===== config.mk =====
export PLATFORM = asap7
export DESIGN_NAME = ps_ddr_axi_bridge_flat
export DESIGN_NICKNAME = d
export VERILOG_FILES = /design/src/rtl/ps_ddr_axi_bridge_if.sv /design/src/rtl/ps_ddr_axi_bridge.sv /design/src/flat_wrapper.sv
export SDC_FILE = /design/constraint.sdc
export NUM_CORES = 1
export LEC_CHECK = 0
export BUFFER_PORTS_ARGS = -buffer_cell BUFx2_ASAP7_75t_R
export CORE_AREA = 1 1 26.5 26.7
export CORNER = BC
export DETAILED_ROUTE_END_ITERATION = 16
export DIE_AREA = 0 0 27.5 27.7
export MAX_ROUTING_LAYER = M5
export SYNTH_ARGS = -nofsm -noshare
export SYNTH_HDL_FRONTEND = slang
export SYNTH_SLANG_ARGS = --single-unit

===== constraint.sdc =====
# times in ps, capacitances in fF
create_clock -name clk -period 820 [get_ports clk]
set_clock_uncertainty 15 [all_clocks]
set_input_delay 164 -clock clk [delete_from_list [all_inputs] [get_ports clk]]
set_output_delay 164 -clock clk [all_outputs]
set_load 1 [all_outputs]

===== src/rtl/ps_ddr_axi_bridge_if.sv =====
// AXI4 bus between the PS DDR bridge (master) and the memory-side slave.
// Fixed 16-byte beats; only incrementing bursts are issued.
interface ps_ddr_axi_bridge_if #(
  parameter int ADDR_W = 49,
  parameter int DATA_W = 128
);
  logic [ADDR_W-1:0]   awaddr;
  logic [7:0]          awlen;
  logic [2:0]          awsize;
  logic [1:0]          awburst;
  logic                awvalid;
  logic                awready;
  logic [DATA_W-1:0]   wdata;
  logic [DATA_W/8-1:0] wstrb;
  logic                wlast;
  logic                wvalid;
  logic                wready;
  logic [1:0]          bresp;
  logic                bvalid;
  logic                bready;
  logic [ADDR_W-1:0]   araddr;
  logic [7:0]          arlen;
  logic [2:0]          arsize;
  logic [1:0]          arburst;
  logic                arvalid;
  logic                arready;
  logic [DATA_W-1:0]   rdata;
  logic [1:0]          rresp;
  logic                rlast;
  logic                rvalid;
  logic                rready;

  modport master (
    output awaddr, awlen, awsize, awburst, awvalid, input awready,
    output wdata, wstrb, wlast, wvalid, input wready,
    input  bresp, bvalid, output bready,
    output araddr, arlen, arsize, arburst, arvalid, input arready,
    input  rdata, rresp, rlast, rvalid, output rready
  );

  modport slave (
    input  awaddr, awlen, awsize, awburst, awvalid, output awready,
    input  wdata, wstrb, wlast, wvalid, output wready,
    output bresp, bvalid, input bready,
    input  araddr, arlen, arsize, arburst, arvalid, output arready,
    output rdata, rresp, rlast, rvalid, input rready
  );
endinterface


===== src/rtl/ps_ddr_axi_bridge.sv =====
// Turns commands from a FWFT command FIFO into single AXI4 bursts, streaming
// write beats from a data FIFO and pushing read beats into a read FIFO.
module ps_ddr_axi_bridge #(
  parameter int ADDR_W = 49,
  parameter int DATA_W = 128
) (
  input  logic                 clk,
  input  logic                 rst_n,
  input  logic [63:0]          fifo_dout_cmd,
  input  logic                 fifo_empty_cmd,
  output logic                 fifo_rd_en_cmd,
  input  logic [DATA_W-1:0]    fifo_dout_wr,
  input  logic                 fifo_empty_wr,
  output logic                 fifo_rd_en_wr,
  output logic [DATA_W-1:0]    fifo_din_rd,
  output logic                 fifo_wr_en_rd,
  input  logic                 fifo_full_rd,
  ps_ddr_axi_bridge_if.master  axi,
  output logic                 busy,
  output logic [31:0]          wr_burst_cnt,
  output logic [31:0]          rd_burst_cnt,
  output logic                 resp_err
);

  typedef enum logic [2:0] {
    IDLE     = 3'd0,
    WR_BURST = 3'd1,
    WR_RESP  = 3'd2,
    RD_ADDR  = 3'd3,
    RD_DATA  = 3'd4
  } state_t;

  state_t            state_r;
  logic [ADDR_W-1:0] addr_r;
  logic [7:0]        len_r;
  logic [8:0]        beat_r;
  logic              aw_done_r;
  logic              awvalid_r;
  logic              arvalid_r;
  logic              bready_r;
  logic              busy_r;
  logic [31:0]       wr_cnt_r;
  logic [31:0]       rd_cnt_r;
  logic              err_r;

  logic w_open_s;
  logic wvalid_s;
  logic wlast_s;
  logic w_hs_s;
  logic aw_hs_s;
  logic rready_s;
  logic r_hs_s;
  logic last_beat_s;
  logic unused_s;

  // Beat-level handshake qualifiers; the 9-bit beat index lets awlen=255 reach 256 beats.
  always_comb begin
    last_beat_s = (beat_r == {1'b0, len_r});
    w_open_s    = (state_r == WR_BURST) && (beat_r <= {1'b0, len_r});
    wvalid_s    = w_open_s && !fifo_empty_wr;
    wlast_s     = w_open_s && last_beat_s;
    w_hs_s      = wvalid_s && axi.wready;
    aw_hs_s     = awvalid_r && axi.awready;
    rready_s    = (state_r == RD_DATA) && !fifo_full_rd;
    r_hs_s      = rready_s && axi.rvalid;
  end

  // Burst sequencer: one outstanding transaction, AW and W run independently.
  always_ff @(posedge clk or negedge rst_n) begin
    if (!rst_n) begin
      state_r   <= IDLE;
      addr_r    <= {ADDR_W{1'b0}};
      len_r     <= 8'd0;
      beat_r    <= 9'd0;
      aw_done_r <= 1'b0;
      awvalid_r <= 1'b0;
      arvalid_r <= 1'b0;
      bready_r  <= 1'b0;
      busy_r    <= 1'b0;
      wr_cnt_r  <= 32'd0;
      rd_cnt_r  <= 32'd0;
      err_r     <= 1'b0;
    end else begin
      case (state_r)
        IDLE: begin
          if (!fifo_empty_cmd) begin
            addr_r    <= fifo_dout_cmd[12 +: ADDR_W];
            len_r     <= fifo_dout_cmd[11:4];
            beat_r    <= 9'd0;
            aw_done_r <= 1'b0;
            busy_r    <= 1'b1;
            if (fifo_dout_cmd[63]) begin
              arvalid_r <= 1'b1;
              state_r   <= RD_ADDR;
            end else begin
              awvalid_r <= 1'b1;
              state_r   <= WR_BURST;
            end
          end
        end
        WR_BURST: begin
          if (aw_hs_s) begin
            awvalid_r <= 1'b0;
            aw_done_r <= 1'b1;
          end
          if (w_hs_s) begin
            beat_r <= beat_r + 9'd1;
          end
          // Both the address and the final data beat may land in either order.
          if ((aw_done_r || aw_hs_s) &&
              ((beat_r > {1'b0, len_r}) || (w_hs_s && wlast_s))) begin
            bready_r <= 1'b1;
            state_r  <= WR_RESP;
          end
        end
        WR_RESP: begin
          if (axi.bvalid) begin
            bready_r <= 1'b0;
            busy_r   <= 1'b0;
            wr_cnt_r <= wr_cnt_r + 32'd1;
            state_r  <= IDLE;
            if (axi.bresp != 2'b00) begin
              err_r <= 1'b1;
            end
          end
        end
        RD_ADDR: begin
          if (axi.arready) begin
            arvalid_r <= 1'b0;
            state_r   <= RD_DATA;
          end
        end
        RD_DATA: begin
          if (r_hs_s) begin
            beat_r <= beat_r + 9'd1;
            if ((axi.rresp != 2'b00) || (axi.rlast != last_beat_s)) begin
              err_r <= 1'b1;
            end
            if (axi.rlast) begin
              busy_r   <= 1'b0;
              rd_cnt_r <= rd_cnt_r + 32'd1;
              state_r  <= IDLE;
            end
          end
        end
        default: begin
          awvalid_r <= 1'b0;
          arvalid_r <= 1'b0;
          bready_r  <= 1'b0;
          busy_r    <= 1'b0;
          state_r   <= IDLE;
        end
      endcase
    end
  end

  assign axi.awaddr  = addr_r;
  assign axi.awlen   = len_r;
  assign axi.awsize  = 3'b100;
  assign axi.awburst = 2'b01;
  assign axi.awvalid = awvalid_r;
  assign axi.wdata   = fifo_dout_wr;
  assign axi.wstrb   = {(DATA_W/8){1'b1}};
  assign axi.wlast   = wlast_s;
  assign axi.wvalid  = wvalid_s;
  assign axi.bready  = bready_r;
  assign axi.araddr  = addr_r;
  assign axi.arlen   = len_r;
  assign axi.arsize  = 3'b100;
  assign axi.arburst = 2'b01;
  assign axi.arvalid = arvalid_r;
  assign axi.rready  = rready_s;

  // The pop is gated by rst_n so it stays low while reset is held.
  assign fifo_rd_en_cmd = rst_n && (state_r == IDLE) && !fifo_empty_cmd;
  assign fifo_rd_en_wr  = w_hs_s;
  assign fifo_wr_en_rd  = r_hs_s;
  assign fifo_din_rd    = axi.rdata;

  assign busy         = busy_r;
  assign wr_burst_cnt = wr_cnt_r;
  assign rd_burst_cnt = rd_cnt_r;
  assign resp_err     = err_r;

  assign unused_s = ^{fifo_dout_cmd[62:61], fifo_dout_cmd[3:0]};

endmodule

===== src/flat_wrapper.sv =====
// flat-port wrapper written by rule: the top's interface ports become plain ports
module ps_ddr_axi_bridge_flat 
#(
  parameter int ADDR_W = 49,
  parameter int DATA_W = 128
)
  (clk, rst_n, fifo_dout_cmd, fifo_empty_cmd, fifo_rd_en_cmd, fifo_dout_wr, fifo_empty_wr, fifo_rd_en_wr, fifo_din_rd, fifo_wr_en_rd, fifo_full_rd, busy, wr_burst_cnt, rd_burst_cnt, resp_err, axi_awaddr, axi_awlen, axi_awsize, axi_awburst, axi_awvalid, axi_awready, axi_wdata, axi_wstrb, axi_wlast, axi_wvalid, axi_wready, axi_bresp, axi_bvalid, axi_bready, axi_araddr, axi_arlen, axi_arsize, axi_arburst, axi_arvalid, axi_arready, axi_rdata, axi_rresp, axi_rlast, axi_rvalid, axi_rready);
  ps_ddr_axi_bridge_if #(.ADDR_W(ADDR_W), .DATA_W(DATA_W)) axi_i ();
  input  logic clk;
  input  logic rst_n;
  input  logic [63:0] fifo_dout_cmd;
  input  logic fifo_empty_cmd;
  output logic fifo_rd_en_cmd;
  input  logic [DATA_W-1:0] fifo_dout_wr;
  input  logic fifo_empty_wr;
  output logic fifo_rd_en_wr;
  output logic [DATA_W-1:0] fifo_din_rd;
  output logic fifo_wr_en_rd;
  input  logic fifo_full_rd;
  output logic busy;
  output logic [31:0] wr_burst_cnt;
  output logic [31:0] rd_burst_cnt;
  output logic resp_err;
  output wire logic [$bits(axi_i.awaddr)-1:0] axi_awaddr;
  output wire logic [$bits(axi_i.awlen)-1:0] axi_awlen;
  output wire logic [$bits(axi_i.awsize)-1:0] axi_awsize;
  output wire logic [$bits(axi_i.awburst)-1:0] axi_awburst;
  output wire logic [$bits(axi_i.awvalid)-1:0] axi_awvalid;
  input wire logic [$bits(axi_i.awready)-1:0] axi_awready;
  output wire logic [$bits(axi_i.wdata)-1:0] axi_wdata;
  output wire logic [$bits(axi_i.wstrb)-1:0] axi_wstrb;
  output wire logic [$bits(axi_i.wlast)-1:0] axi_wlast;
  output wire logic [$bits(axi_i.wvalid)-1:0] axi_wvalid;
  input wire logic [$bits(axi_i.wready)-1:0] axi_wready;
  input wire logic [$bits(axi_i.bresp)-1:0] axi_bresp;
  input wire logic [$bits(axi_i.bvalid)-1:0] axi_bvalid;
  output wire logic [$bits(axi_i.bready)-1:0] axi_bready;
  output wire logic [$bits(axi_i.araddr)-1:0] axi_araddr;
  output wire logic [$bits(axi_i.arlen)-1:0] axi_arlen;
  output wire logic [$bits(axi_i.arsize)-1:0] axi_arsize;
  output wire logic [$bits(axi_i.arburst)-1:0] axi_arburst;
  output wire logic [$bits(axi_i.arvalid)-1:0] axi_arvalid;
  input wire logic [$bits(axi_i.arready)-1:0] axi_arready;
  input wire logic [$bits(axi_i.rdata)-1:0] axi_rdata;
  input wire logic [$bits(axi_i.rresp)-1:0] axi_rresp;
  input wire logic [$bits(axi_i.rlast)-1:0] axi_rlast;
  input wire logic [$bits(axi_i.rvalid)-1:0] axi_rvalid;
  output wire logic [$bits(axi_i.rready)-1:0] axi_rready;
  assign axi_awaddr = axi_i.awaddr;
  assign axi_awlen = axi_i.awlen;
  assign axi_awsize = axi_i.awsize;
  assign axi_awburst = axi_i.awburst;
  assign axi_awvalid = axi_i.awvalid;
  assign axi_i.awready = axi_awready;
  assign axi_wdata = axi_i.wdata;
  assign axi_wstrb = axi_i.wstrb;
  assign axi_wlast = axi_i.wlast;
  assign axi_wvalid = axi_i.wvalid;
  assign axi_i.wready = axi_wready;
  assign axi_i.bresp = axi_bresp;
  assign axi_i.bvalid = axi_bvalid;
  assign axi_bready = axi_i.bready;
  assign axi_araddr = axi_i.araddr;
  assign axi_arlen = axi_i.arlen;
  assign axi_arsize = axi_i.arsize;
  assign axi_arburst = axi_i.arburst;
  assign axi_arvalid = axi_i.arvalid;
  assign axi_i.arready = axi_arready;
  assign axi_i.rdata = axi_rdata;
  assign axi_i.rresp = axi_rresp;
  assign axi_i.rlast = axi_rlast;
  assign axi_i.rvalid = axi_rvalid;
  assign axi_rready = axi_i.rready;
  ps_ddr_axi_bridge #(.ADDR_W(ADDR_W), .DATA_W(DATA_W)) u_core (.clk(clk), .rst_n(rst_n), .fifo_dout_cmd(fifo_dout_cmd), .fifo_empty_cmd(fifo_empty_cmd), .fifo_rd_en_cmd(fifo_rd_en_cmd), .fifo_dout_wr(fifo_dout_wr), .fifo_empty_wr(fifo_empty_wr), .fifo_rd_en_wr(fifo_rd_en_wr), .fifo_din_rd(fifo_din_rd), .fifo_wr_en_rd(fifo_wr_en_rd), .fifo_full_rd(fifo_full_rd), .axi(axi_i), .busy(busy), .wr_burst_cnt(wr_burst_cnt), .rd_burst_cnt(rd_burst_cnt), .resp_err(resp_err));
endmodule

Yosys cells after proc, flatten, opt, wreduce, memory -nomap -nowiden
Cells that the tools add are included.
- input port bits: 335
- output and inout bits: 471
- flip-flop bits (word level): 139
- word-level logic and storage cells: 113
- equality and inequality tests: 18
- mux-type cells: 35
- bitwise logic cells: 5
- add/subtract/negate cells: 3
- order comparisons: 2
- reductions and logical operators: 38
- operators by type and width (operator ; number):
    $add 32x1->32 const B ; 2
    $mux 9 ; 3
    $pmux 9 s3 ; 1
    $mux 3 ; 6
    $ne 2x2->1 const B ; 9
    $mux 1 ; 17
    $pmux 3 s5 ; 1
    $reduce_and 4->1 ; 3
    $logic_and 1x1->1 ; 11
    $reduce_and 5->1 ; 2
    $add 9x1->9 const B ; 1
    $eq 9x8->1 ; 1
    $gt 9x8->1 ; 1
    $le 9x8->1 ; 1
    $pmux 1 s3 ; 3
    $reduce_and 3->1 ; 3
    $reduce_or 3->1 ; 3
    $reduce_bool 2->1 ; 4
    $eq 3x2->1 const B ; 2
    $ne 2x1->1 const B ; 3
    $reduce_and 6->1 ; 1
    $not 1->1 ; 5
    $pmux 1 s2 ; 2
    $pmux 1 s4 ; 1
    other kinds (10) ; 15

Logic depth before layout (Yosys ltp)
Gate-level depths: netlist of the first run.
- depth in word-level cells: 9
- mapped depth: 10
- depth with buffers taken out: 7

Least setup slack after synthesis of the first run
Ideal clock, no wire load.
- kind: input to output
- start: in fifo_empty_cmd
- end: out fifo_rd_en_cmd
- data arrival time: 236.0 ps
- buffers on the path: 1
- path slack: 405.0 ps
- data required time: 641.0 ps
- stages: 4
- cells stage by stage: INVx1 > AND3x1 > BUFx2 > AND2x2
- word-level cells in the longest chain between the ends: 2
- RTL lines (element ; RTL line ; text):
    start, declared ; flat_wrapper.sv:12 ; input logic fifo_empty_cmd;
    $logic_not 1->1 ; n/a ;
    $logic_and 1x1->1 ; ps_ddr_axi_bridge.sv:175 ; assign fifo_rd_en_cmd = rst_n && (state_r == IDLE) && !fifo_empty_cmd;
    end, declared ; flat_wrapper.sv:13 ; output logic fifo_rd_en_cmd;
Every way passes these cells.

Final worst setup path of the first run
- start: reg u_core.beat_r[2]
- end: out fifo_rd_en_wr
- word-level cells in the longest chain between the ends: 4
- RTL lines (element ; RTL line ; text):
    start, declared ; ps_ddr_axi_bridge.sv:36 ; logic [8:0] beat_r;
    start signal, assigned ; ps_ddr_axi_bridge.sv:107 ; beat_r <= beat_r + 9'd1;
    start signal, assigned ; ps_ddr_axi_bridge.sv:135 ; beat_r <= beat_r + 9'd1;
    $le 9x8->1 ; ps_ddr_axi_bridge.sv:59 ; w_open_s = (state_r == WR_BURST) && (beat_r <= {1'b0, len_r});
    $logic_and 1x1->1 ; ps_ddr_axi_bridge.sv:59 ;
    $logic_and 1x1->1 ; ps_ddr_axi_bridge.sv:60 ; wvalid_s = w_open_s && !fifo_empty_wr;
    $logic_and 1x1->1 ; ps_ddr_axi_bridge.sv:62 ; w_hs_s = wvalid_s && axi.wready;
    end, declared ; flat_wrapper.sv:16 ; output logic fifo_rd_en_wr;
Every way passes these cells.

==> impl_metrics.tcl, run 1 <==
set metrics [dict create \
    numClockSinks 139 \
    dp_hpwl_mm 2.62 \
    critPathKind "flip-flop to primary output" \
    arrival_ps 277 \
    required_ps 641 \
    slew_headroom 0.324 \
    synth_area_um2 127 \
    tightestPinTransition_ps 216 \
    final_hold_viol_count 0 \
    fin_tns_setup_ps 0 \
    root_buffer "BUFx8" \
    synth.area.top_cells "DFFASRHQNx1, BUFx2, XNOR2x2, AO21x1, AND2x2" \
    cts_tree "done" \
    wl_mm 3.31 \
    synth_warnings 1 \
    ys_seq_area_frac 0.415 \
    drive_gt1_frac 0.405 \
    fin_area_um2 141 \
    fillers 2727 \
    ys_types 32 \
    hold_buffers 0 \
    synthAdderAreaFrac 0 \
    cts_buffer_depth 2 \
    vias 8468 \
    cp_max_fo 8 \
    synthSimpleGateAreaFrac 0.145 \
    vias_per_cell 6.17 \
    ir_worst_vdd_v 0.00205 \
    placement.cell_area_um2 134 \
    maxCapViolations 0 \
    placement.io_buffers 261 \
    cts.clk_slew.worst_paths_ps 11 \
    clock_latency_ps 63 \
    yosys.area.top_type "DFFASRHQNx1" \
    detail-route-antenna-nets 0 \
    initial_core_util 0.196 \
    ctsResizeCount 0 \
    antenna_cells 0 \
    io_pins 806 \
    cts_made_buffers 17 \
    grt_pass1_wl_mm 4.75 \
    powerDensity_nw_per_um2 8390 \
    die_h_um 27.7 \
    overflow 0 \
    track_usage 0.0669 \
    period_needed_ps 456 \
    setup_viol 0 \
    syn_avg_cell_area_um2 0.122 \
    syn_inst 1038 \
    outcome "finished clean" \
    hold_class "flip-flop to flip-flop" \
    start_kind "flip-flop" \
    drv_slew 0 \
    synth_comb_area_leader "buffers and inverters" \
    synth_top_area_frac 0.415 \
    synth_compound_area_frac 0.103 \
    rows 94 \
    dr.first_iter.drc_count 121 \
    end_kind "primary output" \
    fin_crit_sh 0.556 \
    die_w_um 27.5 \
    final_cell_mix "BUFx2, TIEHIx1, INVx1, DFFASRHQNx1, AO21x1" \
    grt_pass1_vias 8197 \
    fmax_mhz 2190 \
    dr.pass1.iters 4 \
    area_growth_pct 11.3 \
    cts_max_level 4 \
    final_common_cell "BUFx2" \
    rsz0062_at_grt "false" \
    place_congestion 0.591 \
    grt_max_degree 88 \
    post-cts-setup-buffers 0 \
    synth_xor_area_frac 0.0763 \
    core_um2 646 \
    ys_ff_latch 139 \
    route.detailed.drc 0 \
    p_leak_nw 69.8 \
    die_area_um2 762 \
    wl_per_cell_um 2.41 \
    nets 1458 \
]
final cells by class:
| type | count | area [µm²] | share of cell area |
|---|---|---|---|
| repair buffers | 265 | 19.4 | 0.138 |
| clock inverters | 13 | 1.68 | 0.0119 |
| inverters | 148 | 6.47 | 0.0459 |
| flip-flops and latches | 139 | 52.7 | 0.373 |
| clock buffers | 19 | 5.61 | 0.0398 |
| multi-input cells | 387 | 41.1 | 0.291 |
| well taps | 236 | 6.88 | 0.0488 |
| tie cells | 165 | 7.22 | 0.0511 |
state kept, by name (all words and copies together) (netlist names):
| register | flops |
|---|---|
| u_core.axi.awvalid | 1 |
| u_core.state_r | 3 |
| u_core.busy | 1 |
| u_core.axi.bready | 1 |
| u_core.wr_burst_cnt | 32 |
| u_core.axi.arlen | 8 |
| u_core.axi.arvalid | 1 |
| u_core.rd_burst_cnt | 32 |
| u_core.axi.araddr | 49 |
| u_core.resp_err | 1 |
| u_core.beat_r | 9 |
| u_core.aw_done_r | 1 |
final timing paths:
check | start | endpoint | slack, ps | cells past startpoint
max in group asynchronous | rst_n | u_core.axi.araddr[33]$_DFFE_PN0P_ | 624 | 2
worst max register to register | u_core.state_r[1]$_DFFE_PN0P_ | u_core.rd_burst_cnt[30]$_DFFE_PN0P_ | 454 | 7
min in group asynchronous | rst_n | u_core.rd_burst_cnt[0]$_DFFE_PN0P_ | 114 | 2
worst min register to register | u_core.aw_done_r$_DFFE_PN0P_ | u_core.aw_done_r$_DFFE_PN0P_ | 26 | 1
worst max-delay path | u_core.beat_r[2]$_DFFE_PN0P_ | fifo_rd_en_wr | 364 | 6
worst min-delay path | u_core.aw_done_r$_DFFE_PN0P_ | u_core.aw_done_r$_DFFE_PN0P_ | 26 | 1
critical path: stages, from the launching register on:
cell and delay (ps):
DFFASRHQNx1 65, XNOR2x2 31, OA211x2 29, AO221x1 27, AO21x1 24, AOI21x1 19
BUFx2 19
stage by stage:
step | total power [W] | hold WS, ps | setup slack [ps] | instances | util
finish | 0.00118 | 25.5 | 364 | 1372 | 0.219
global placement | 0.000847 | 24.1 | 367 | 1340 | 0.207
global route | 0.00124 | 26.6 | 349 | 1372 | 0.219
detailed placement | 0.000850 | 25.1 | 367 | 1340 | 0.207
CTS | 0.00120 | 25.3 | 358 | 1372 | 0.219
floorplan | 0.000748 | 23.2 | 405 | 1201 | -
report_power, final:
group / internal, W / switching, W / total (W) / leakage [nW]
Sequential: 0.000311 / 0.0000468 / 0.000358 / 15.5
Clock: 0.000208 / 0.000137 / 0.000345 / 6.63
Combinational: 0.000243 / 0.000238 / 0.000481 / 47.7
synthesized netlist by cell type:
| cell type | count |
|---|---|
| OA31x2 | 2 |
| OR3x1 | 39 |
| TIEHIx1 | 1 |
| XNOR2x2 | 56 |
| AOI22x1 | 2 |
| AO21x1 | 75 |
| OA21x2 | 9 |
| AO221x1 | 1 |
| AND2x2 | 74 |
| OR4x1 | 11 |
| AO32x1 | 2 |
| DFFASRHQNx1 | 139 |
| BUFx2 | 359 |
| OR2x2 | 16 |
| AND4x1 | 4 |
| NOR2x1 | 15 |
| INVx1 | 148 |
| OA211x2 | 4 |
| NAND2x2 | 1 |
| AOI211x1 | 1 |
| NAND2x1 | 13 |
| TIELOx1 | 1 |
| AO22x1 | 2 |
| XNOR2x1 | 4 |
| OR5x1 | 17 |
| OAI22x1 | 4 |
| AO211x2 | 1 |
| BUFx3 | 3 |
| AND3x1 | 9 |
| NOR3x1 | 1 |
| AOI21x1 | 5 |
| OAI21x1 | 19 |
metal layers:
layer / wire length, µm / vias up / GRT usage
M1: - / 2890 / -
M2: 1210 / 4356 / 0.106
M3: 1200 / 609 / 0.0781
M4: 545 / 613 / 0.0437
M5: 355 / 0 / 0.0315
M6: 0 / 0 / -
M7: 0 / - / -
kinds of logic after synthesis:
kind of cell           count (synthesis)
other                                  2
AO/OA/AOI/OAI                        127
flip-flops                           139
XOR/XNOR                              60
buffers and inverters                510
AND/OR/NAND/NOR                      200
Note: power is estimated with default switching activity, not from simulation.
==> run 2: changes to the inputs <==
Settings changed: ABC_AREA from default to 1, CORE_AREA 1 1 26.5 26.7 to 1 1 26.6 26.8, DIE_AREA 0 0 27.5 27.7 to 0 0 27.6 27.8.
Clock period 820 ps to 390 ps, I/O delays scaled along.
==> impl_metrics.tcl, run 2 <==
set metrics [dict create \
    outcome "finished clean" \
    cts_buffer_depth 2 \
    gr-usage-m3 0.0939 \
    placement.io_buffers 261 \
    synth_compound_area_frac 0.0962 \
    route.m4.wl_um 534 \
    numClockSinks 139 \
    synthSimpleGateAreaFrac 0.219 \
    dr.pass1.iters 4 \
    fin_crit_sh 0.959 \
    grt_pass1_vias 8855 \
    clock_latency_ps 64 \
    synth_warnings 1 \
    rows 95 \
    dp_hpwl_mm 2.80 \
    final_cell_mix "BUFx2, INVx1, TIEHIx1, DFFASRHQNx1, AND3x1" \
    async_flop_share 1.00 \
    synth.area.top_cells "DFFASRHQNx1, BUFx2, AND3x1, INVx1, XOR2x2" \
    cts.clk_slew.worst_paths_ps 9 \
    fin_cells 1513 \
    io_pins 806 \
    track_usage 0.0715 \
    ctsResizeCount 0 \
    route.detailed.drc 0 \
    m4_usage 0.0418 \
    required_ps 297 \
    start_kind "flip-flop" \
    ys_types 41 \
    grt_pass1_wl_mm 5.11 \
    vias_per_cell 6.20 \
    arrival_ps 281 \
    p_leak_nw 79.7 \
    cpLargestDelayFamily "simple AND/OR/NAND/NOR gates" \
    nets 1599 \
    multi_input_comb_area_um2 52.3 \
    syn_inst 1180 \
    largest_register_ffs 49 \
    busiest_layer "M2" \
    crit_chain "INVx3, AND3x1, NAND2x2, AOI21x1, OAI21x1, NOR2x1, OAI21x1, NOR2x1, BUFx2" \
    syn_avg_cell_area_um2 0.119 \
    die_w_um 27.6 \
    powerDensity_nw_per_um2 18100 \
    post-cts-setup-buffers 0 \
    final_hold_viol_count 0 \
    slowest_delay_ps 62 \
    period_needed_ps 374 \
    cp_max_fo 8 \
    grt_max_degree 60 \
    root_buffer "BUFx8" \
    wl_mm 3.56 \
    m3_length_mm 1.44 \
    ys_seq_area_frac 0.376 \
    ys_dominant_reg_cell "DFFASRHQNx1" \
    critPathKind "flip-flop to primary output" \
    synth_comb_area_leader "buffers and inverters" \
    cts_max_level 4 \
    cts_made_buffers 17 \
    crit_slowest_cell "DFFASRHQNx1" \
    die_h_um 27.8 \
    m2_length_mm 1.27 \
    hold_class "primary input to async pin" \
    maxCapViolations 0 \
    fmax_mhz 2670 \
    vias 9382 \
    rsz0062_at_grt "false" \
    synth_top_area_frac 0.376 \
    fin_area_um2 154 \
    synth_most_common_cell "BUFx2" \
    final_common_cell "BUFx2" \
    antenna_cells 0 \
    synth_xor_area_frac 0.0574 \
    detail-route-antenna-nets 0 \
    core_um2 655 \
    overflow 0 \
    ys_ff_latch 139 \
    ir_worst_vdd_v 0.00447 \
    setup_viol 0 \
    fin_tns_setup_ps 0 \
    die_area_um2 767 \
    fillers 2829 \
    drv_slew 0 \
    initial_core_util 0.214 \
    tightestPinTransition_ps 205 \
    regArea_um2 52.7 \
    synth_area_um2 140 \
    yosys.area.top_type "DFFASRHQNx1" \
    path_buf_inv 2 \
    drive_gt1_frac 0.329 \
    synth_common_cells "BUFx2, INVx1, DFFASRHQNx1, AND3x1, AO21x1" \
    area_growth_pct 9.99 \
    place_congestion 0.595 \
    placement.cell_area_um2 147 \
    gr-usage-m2 0.108 \
    dr.first_iter.drc_count 98 \
    slew_headroom 0.361 \
    hold_buffers 0 \
    end_kind "primary output" \
    wl_per_cell_um 2.35 \
    synthAdderAreaFrac 0 \
    dp.cells 1483 \
    cts_tree "done" \
]
==> run 2: cell types whose count changed after synthesis, sizes merged, moves of 7 or more <==
cell / previous run / this run
AND2: 74 / 18
AND3: 9 / 104
AOI21: 5 / 12
INV: 148 / 180
NAND2: 14 / 63
NAND3: 0 / 20
NOR2: 15 / 72
OA21: 9 / 16
OR2: 16 / 2
OR3: 39 / 1
OR5: 17 / 2
XNOR2: 60 / 3
XOR2: 0 / 47
==> run 2: routing by layer <==
layer	part of all wire	vias up
M7	0	-
M6	0	0
M5	0.091	0
M4	0.15	638
M3	0.40	579
M2	0.36	4846
M1	-	3319
==> run 2: per-stage QoR <==
| step | hold slack (ps) | worst slack [ps] | utilization | power, W |
|---|---|---|---|---|
| final | 9.15 | 16.1 | 0.235 | 0.00280 |
| after global routing | 6.82 | 0.269 | 0.235 | 0.00291 |
| after CTS | 5.17 | 12.9 | 0.235 | 0.00284 |
| after detailed placement | 22.7 | 76.5 | 0.224 | 0.00206 |
| after global placement | 21.9 | 78.8 | 0.224 | 0.00205 |
| after floorplan | 20.8 | 125 | - | 0.00183 |
==> run 2: kinds of logic after synthesis <==
family / after synthesis
flops: 139
xor+xnor: 50
other cells: 2
compound gates: 136
buf+inv: 546
simple gates: 307
==> run 2: layout make-up <==
| type | instances | share of cell area |
|---|---|---|
| multi-input combinational | 493 | 0.339 |
| tie | 165 | 0.0468 |
| sequential | 139 | 0.342 |
| timing repair buffer | 268 | 0.128 |
| clock buffer | 23 | 0.0427 |
| clock inverter | 7 | 0.00406 |
| tap | 238 | 0.0450 |
| inverter | 180 | 0.0529 |
==> run 2: report_power, final <==
part / switching [W] / total [W] / internal, W
clock: 0.000264 / 0.000759 / 0.000495
sequential: 0.0000950 / 0.000761 / 0.000666
combinational: 0.000727 / 0.00128 / 0.000549
==> run 2: worst paths after layout <==
kind,from,end,slack (ps),depth (start not counted)
max,u_core.state_r[0]$_DFFE_PN0P_,fifo_rd_en_wr,16,9
min,rst_n,u_core.axi.araddr[19]$_DFFE_PN0P_,9,1
max reg2reg,u_core.state_r[0]$_DFFE_PN0P_,u_core.beat_r[1]$_DFFE_PN0P_,93,10
min reg2reg,u_core.resp_err$_DFFE_PN0P_,u_core.resp_err$_DFFE_PN0P_,23,1
max in group asynchronous,rst_n,u_core.axi.araddr[44]$_DFFE_PN0P_,234,2
min in group clk,fifo_dout_cmd[17],u_core.axi.araddr[5]$_DFFE_PN0P_,21,3
==> run 2: worst reg2reg max path, stage delays in order (launching register included) <==
cell         delay [ps]
DFFASRHQNx1          62
INVx3                14
AND3x1               48
NAND2x2              12
AOI21x1              17
OAI21x1              12
NOR2x1               13
OAI21x1              12
OAI21x1              46
NAND3x1              20
NAND2x2              10
==> run 3: changes to the inputs <==
Settings changed: GPL_ROUTABILITY_DRIVEN from default to 0, HOLD_SLACK_MARGIN from default to 12.0.
==> impl_metrics.tcl, run 3 (synthesis gave the netlist of run 2 again) <==
set metrics [dict create \
    outcome "finished clean" \
    wl_mm 3.56 \
    route.detailed.drc 0 \
    track_usage 0.0715 \
    cts_buffer_depth 2 \
    overflow 0 \
    powerDensity_nw_per_um2 18100 \
    ctsResizeCount 0 \
    placement.io_buffers 261 \
    io_pins 806 \
    grt_pass1_vias 8860 \
    arrival_ps 280 \
    tightestPinTransition_ps 204 \
    grt_pass1_wl_mm 5.11 \
    cts_made_buffers 17 \
    utilization 0.236 \
    hold_buffers 1 \
    drive_gt1_frac 0.330 \
    largest_register_ffs 49 \
    period_needed_ps 373 \
    start_kind "flip-flop" \
    numClockSinks 139 \
    cts.clk_slew.worst_paths_ps 9 \
    m2_length_mm 1.27 \
    path_buf_inv 2 \
    final_hold_viol_count 0 \
    fmax_mhz 2680 \
    route.m4.wl_um 531 \
    vias 9348 \
    root_buffer "BUFx8" \
    cp_max_fo 8 \
    ir_worst_vdd_v 0.00447 \
    final_cell_mix "BUFx2, INVx1, TIEHIx1, DFFASRHQNx1, AND3x1" \
    die_area_um2 767 \
    hold_class "primary input to async pin" \
    dr.pass1.iters 4 \
    rsz0062_at_grt "false" \
    vias_per_cell 6.17 \
    fin_tns_setup_ps 0 \
    fin_crit_sh 0.957 \
    maxCapViolations 0 \
    regArea_um2 52.7 \
    wl_per_cell_um 2.35 \
    crit_chain "INVx3, AND3x1, NAND2x2, AOI21x1, OAI21x1, NOR2x1, OAI21x1, NOR2x1, BUFx2" \
    cts_tree "done" \
    drv_slew 0 \
    setup_viol 0 \
    top_layer_used "M5" \
    slew_headroom 0.362 \
    crit_slowest_cell "DFFASRHQNx1" \
    dr.first_iter.drc_count 104 \
    nets 1600 \
    m3_length_mm 1.44 \
    fin_cells 1514 \
    slowest_delay_ps 62 \
    detail-route-antenna-nets 0 \
    p_leak_nw 79.7 \
    grt_max_degree 60 \
    critPathKind "flip-flop to primary output" \
    core_um2 655 \
    end_kind "primary output" \
    cpLargestDelayFamily "simple AND/OR/NAND/NOR gates" \
    pre_cts_slack_ps 76.5 \
    die_h_um 27.8 \
    post-cts-setup-buffers 0 \
    cts_max_level 4 \
    clock_latency_ps 64 \
    antenna_cells 0 \
    fillers 2828 \
    setup_ws_ps 16.7 \
    rows 95 \
    final_common_cell "BUFx2" \
    area_growth_pct 10.0 \
    dp.cells 1483 \
    initial_core_util 0.214 \
    die_w_um 27.6 \
    dp_hpwl_mm 2.80 \
    multi_input_comb_area_um2 52.3 \
    required_ps 297 \
]
[run 3: cell types whose count changed in the layout (fill, tap and decap cells not counted), sizes merged]
cell / change
BUF: +1
[run 3: worst reg2reg max path, delay by kind of cell, from the launching register on]
family          cells  stage delay, ps
compound gates      4              87
simple gates        5             103
flops               1              62
buf+inv             1              14
[run 3: area by class of cell]
cell class | instances | share of cell area
sequential | 139 | 0.341
tie | 165 | 0.0468
timing repair buffer | 269 | 0.129
clock buffer | 23 | 0.0427
inverter | 180 | 0.0529
tap | 238 | 0.0450
clock inverter | 7 | 0.00406
multi-input combinational | 493 | 0.339
[run 3: worst paths after layout]
path / from / to / slack [ps] / depth (start not counted)
max in group asynchronous: rst_n / u_core.wr_burst_cnt[18]$_DFFE_PN0P_ / 222 / 3
min: rst_n / u_core.axi.araddr[19]$_DFFE_PN0P_ / 21 / 2
max reg2reg: u_core.state_r[0]$_DFFE_PN0P_ / u_core.beat_r[1]$_DFFE_PN0P_ / 93 / 10
max: u_core.state_r[0]$_DFFE_PN0P_ / fifo_rd_en_wr / 17 / 9
min in group clk: fifo_dout_cmd[17] / u_core.axi.araddr[5]$_DFFE_PN0P_ / 21 / 3
min reg2reg: u_core.resp_err$_DFFE_PN0P_ / u_core.resp_err$_DFFE_PN0P_ / 23 / 1
[run 3: layer usage]
| metal | global-route usage | up-vias |
|---|---|---|
| M2 | 0.108 | 4828 |
| M4 | 0.0418 | 637 |
| M7 | - | - |
| M1 | - | 3321 |
| M5 | 0.0313 | 0 |
| M6 | - | 0 |
| M3 | 0.0939 | 562 |
[run 3: stage by stage]
step | total power (W) | cell area [µm²] | hold WS (ps)
floorplan | 0.00183 | 147 | 20.8
global placement | 0.00205 | 147 | 21.9
detailed placement | 0.00206 | 147 | 22.7
CTS | 0.00284 | 154 | 14.2
global route | 0.00291 | 154 | 17.9
finish | 0.00280 | 154 | 21.0
[run 3: power breakdown]
part | internal, W | switching [W]
combinational | 0.000549 | 0.000726
clock | 0.000495 | 0.000263
sequential | 0.000666 | 0.0000951
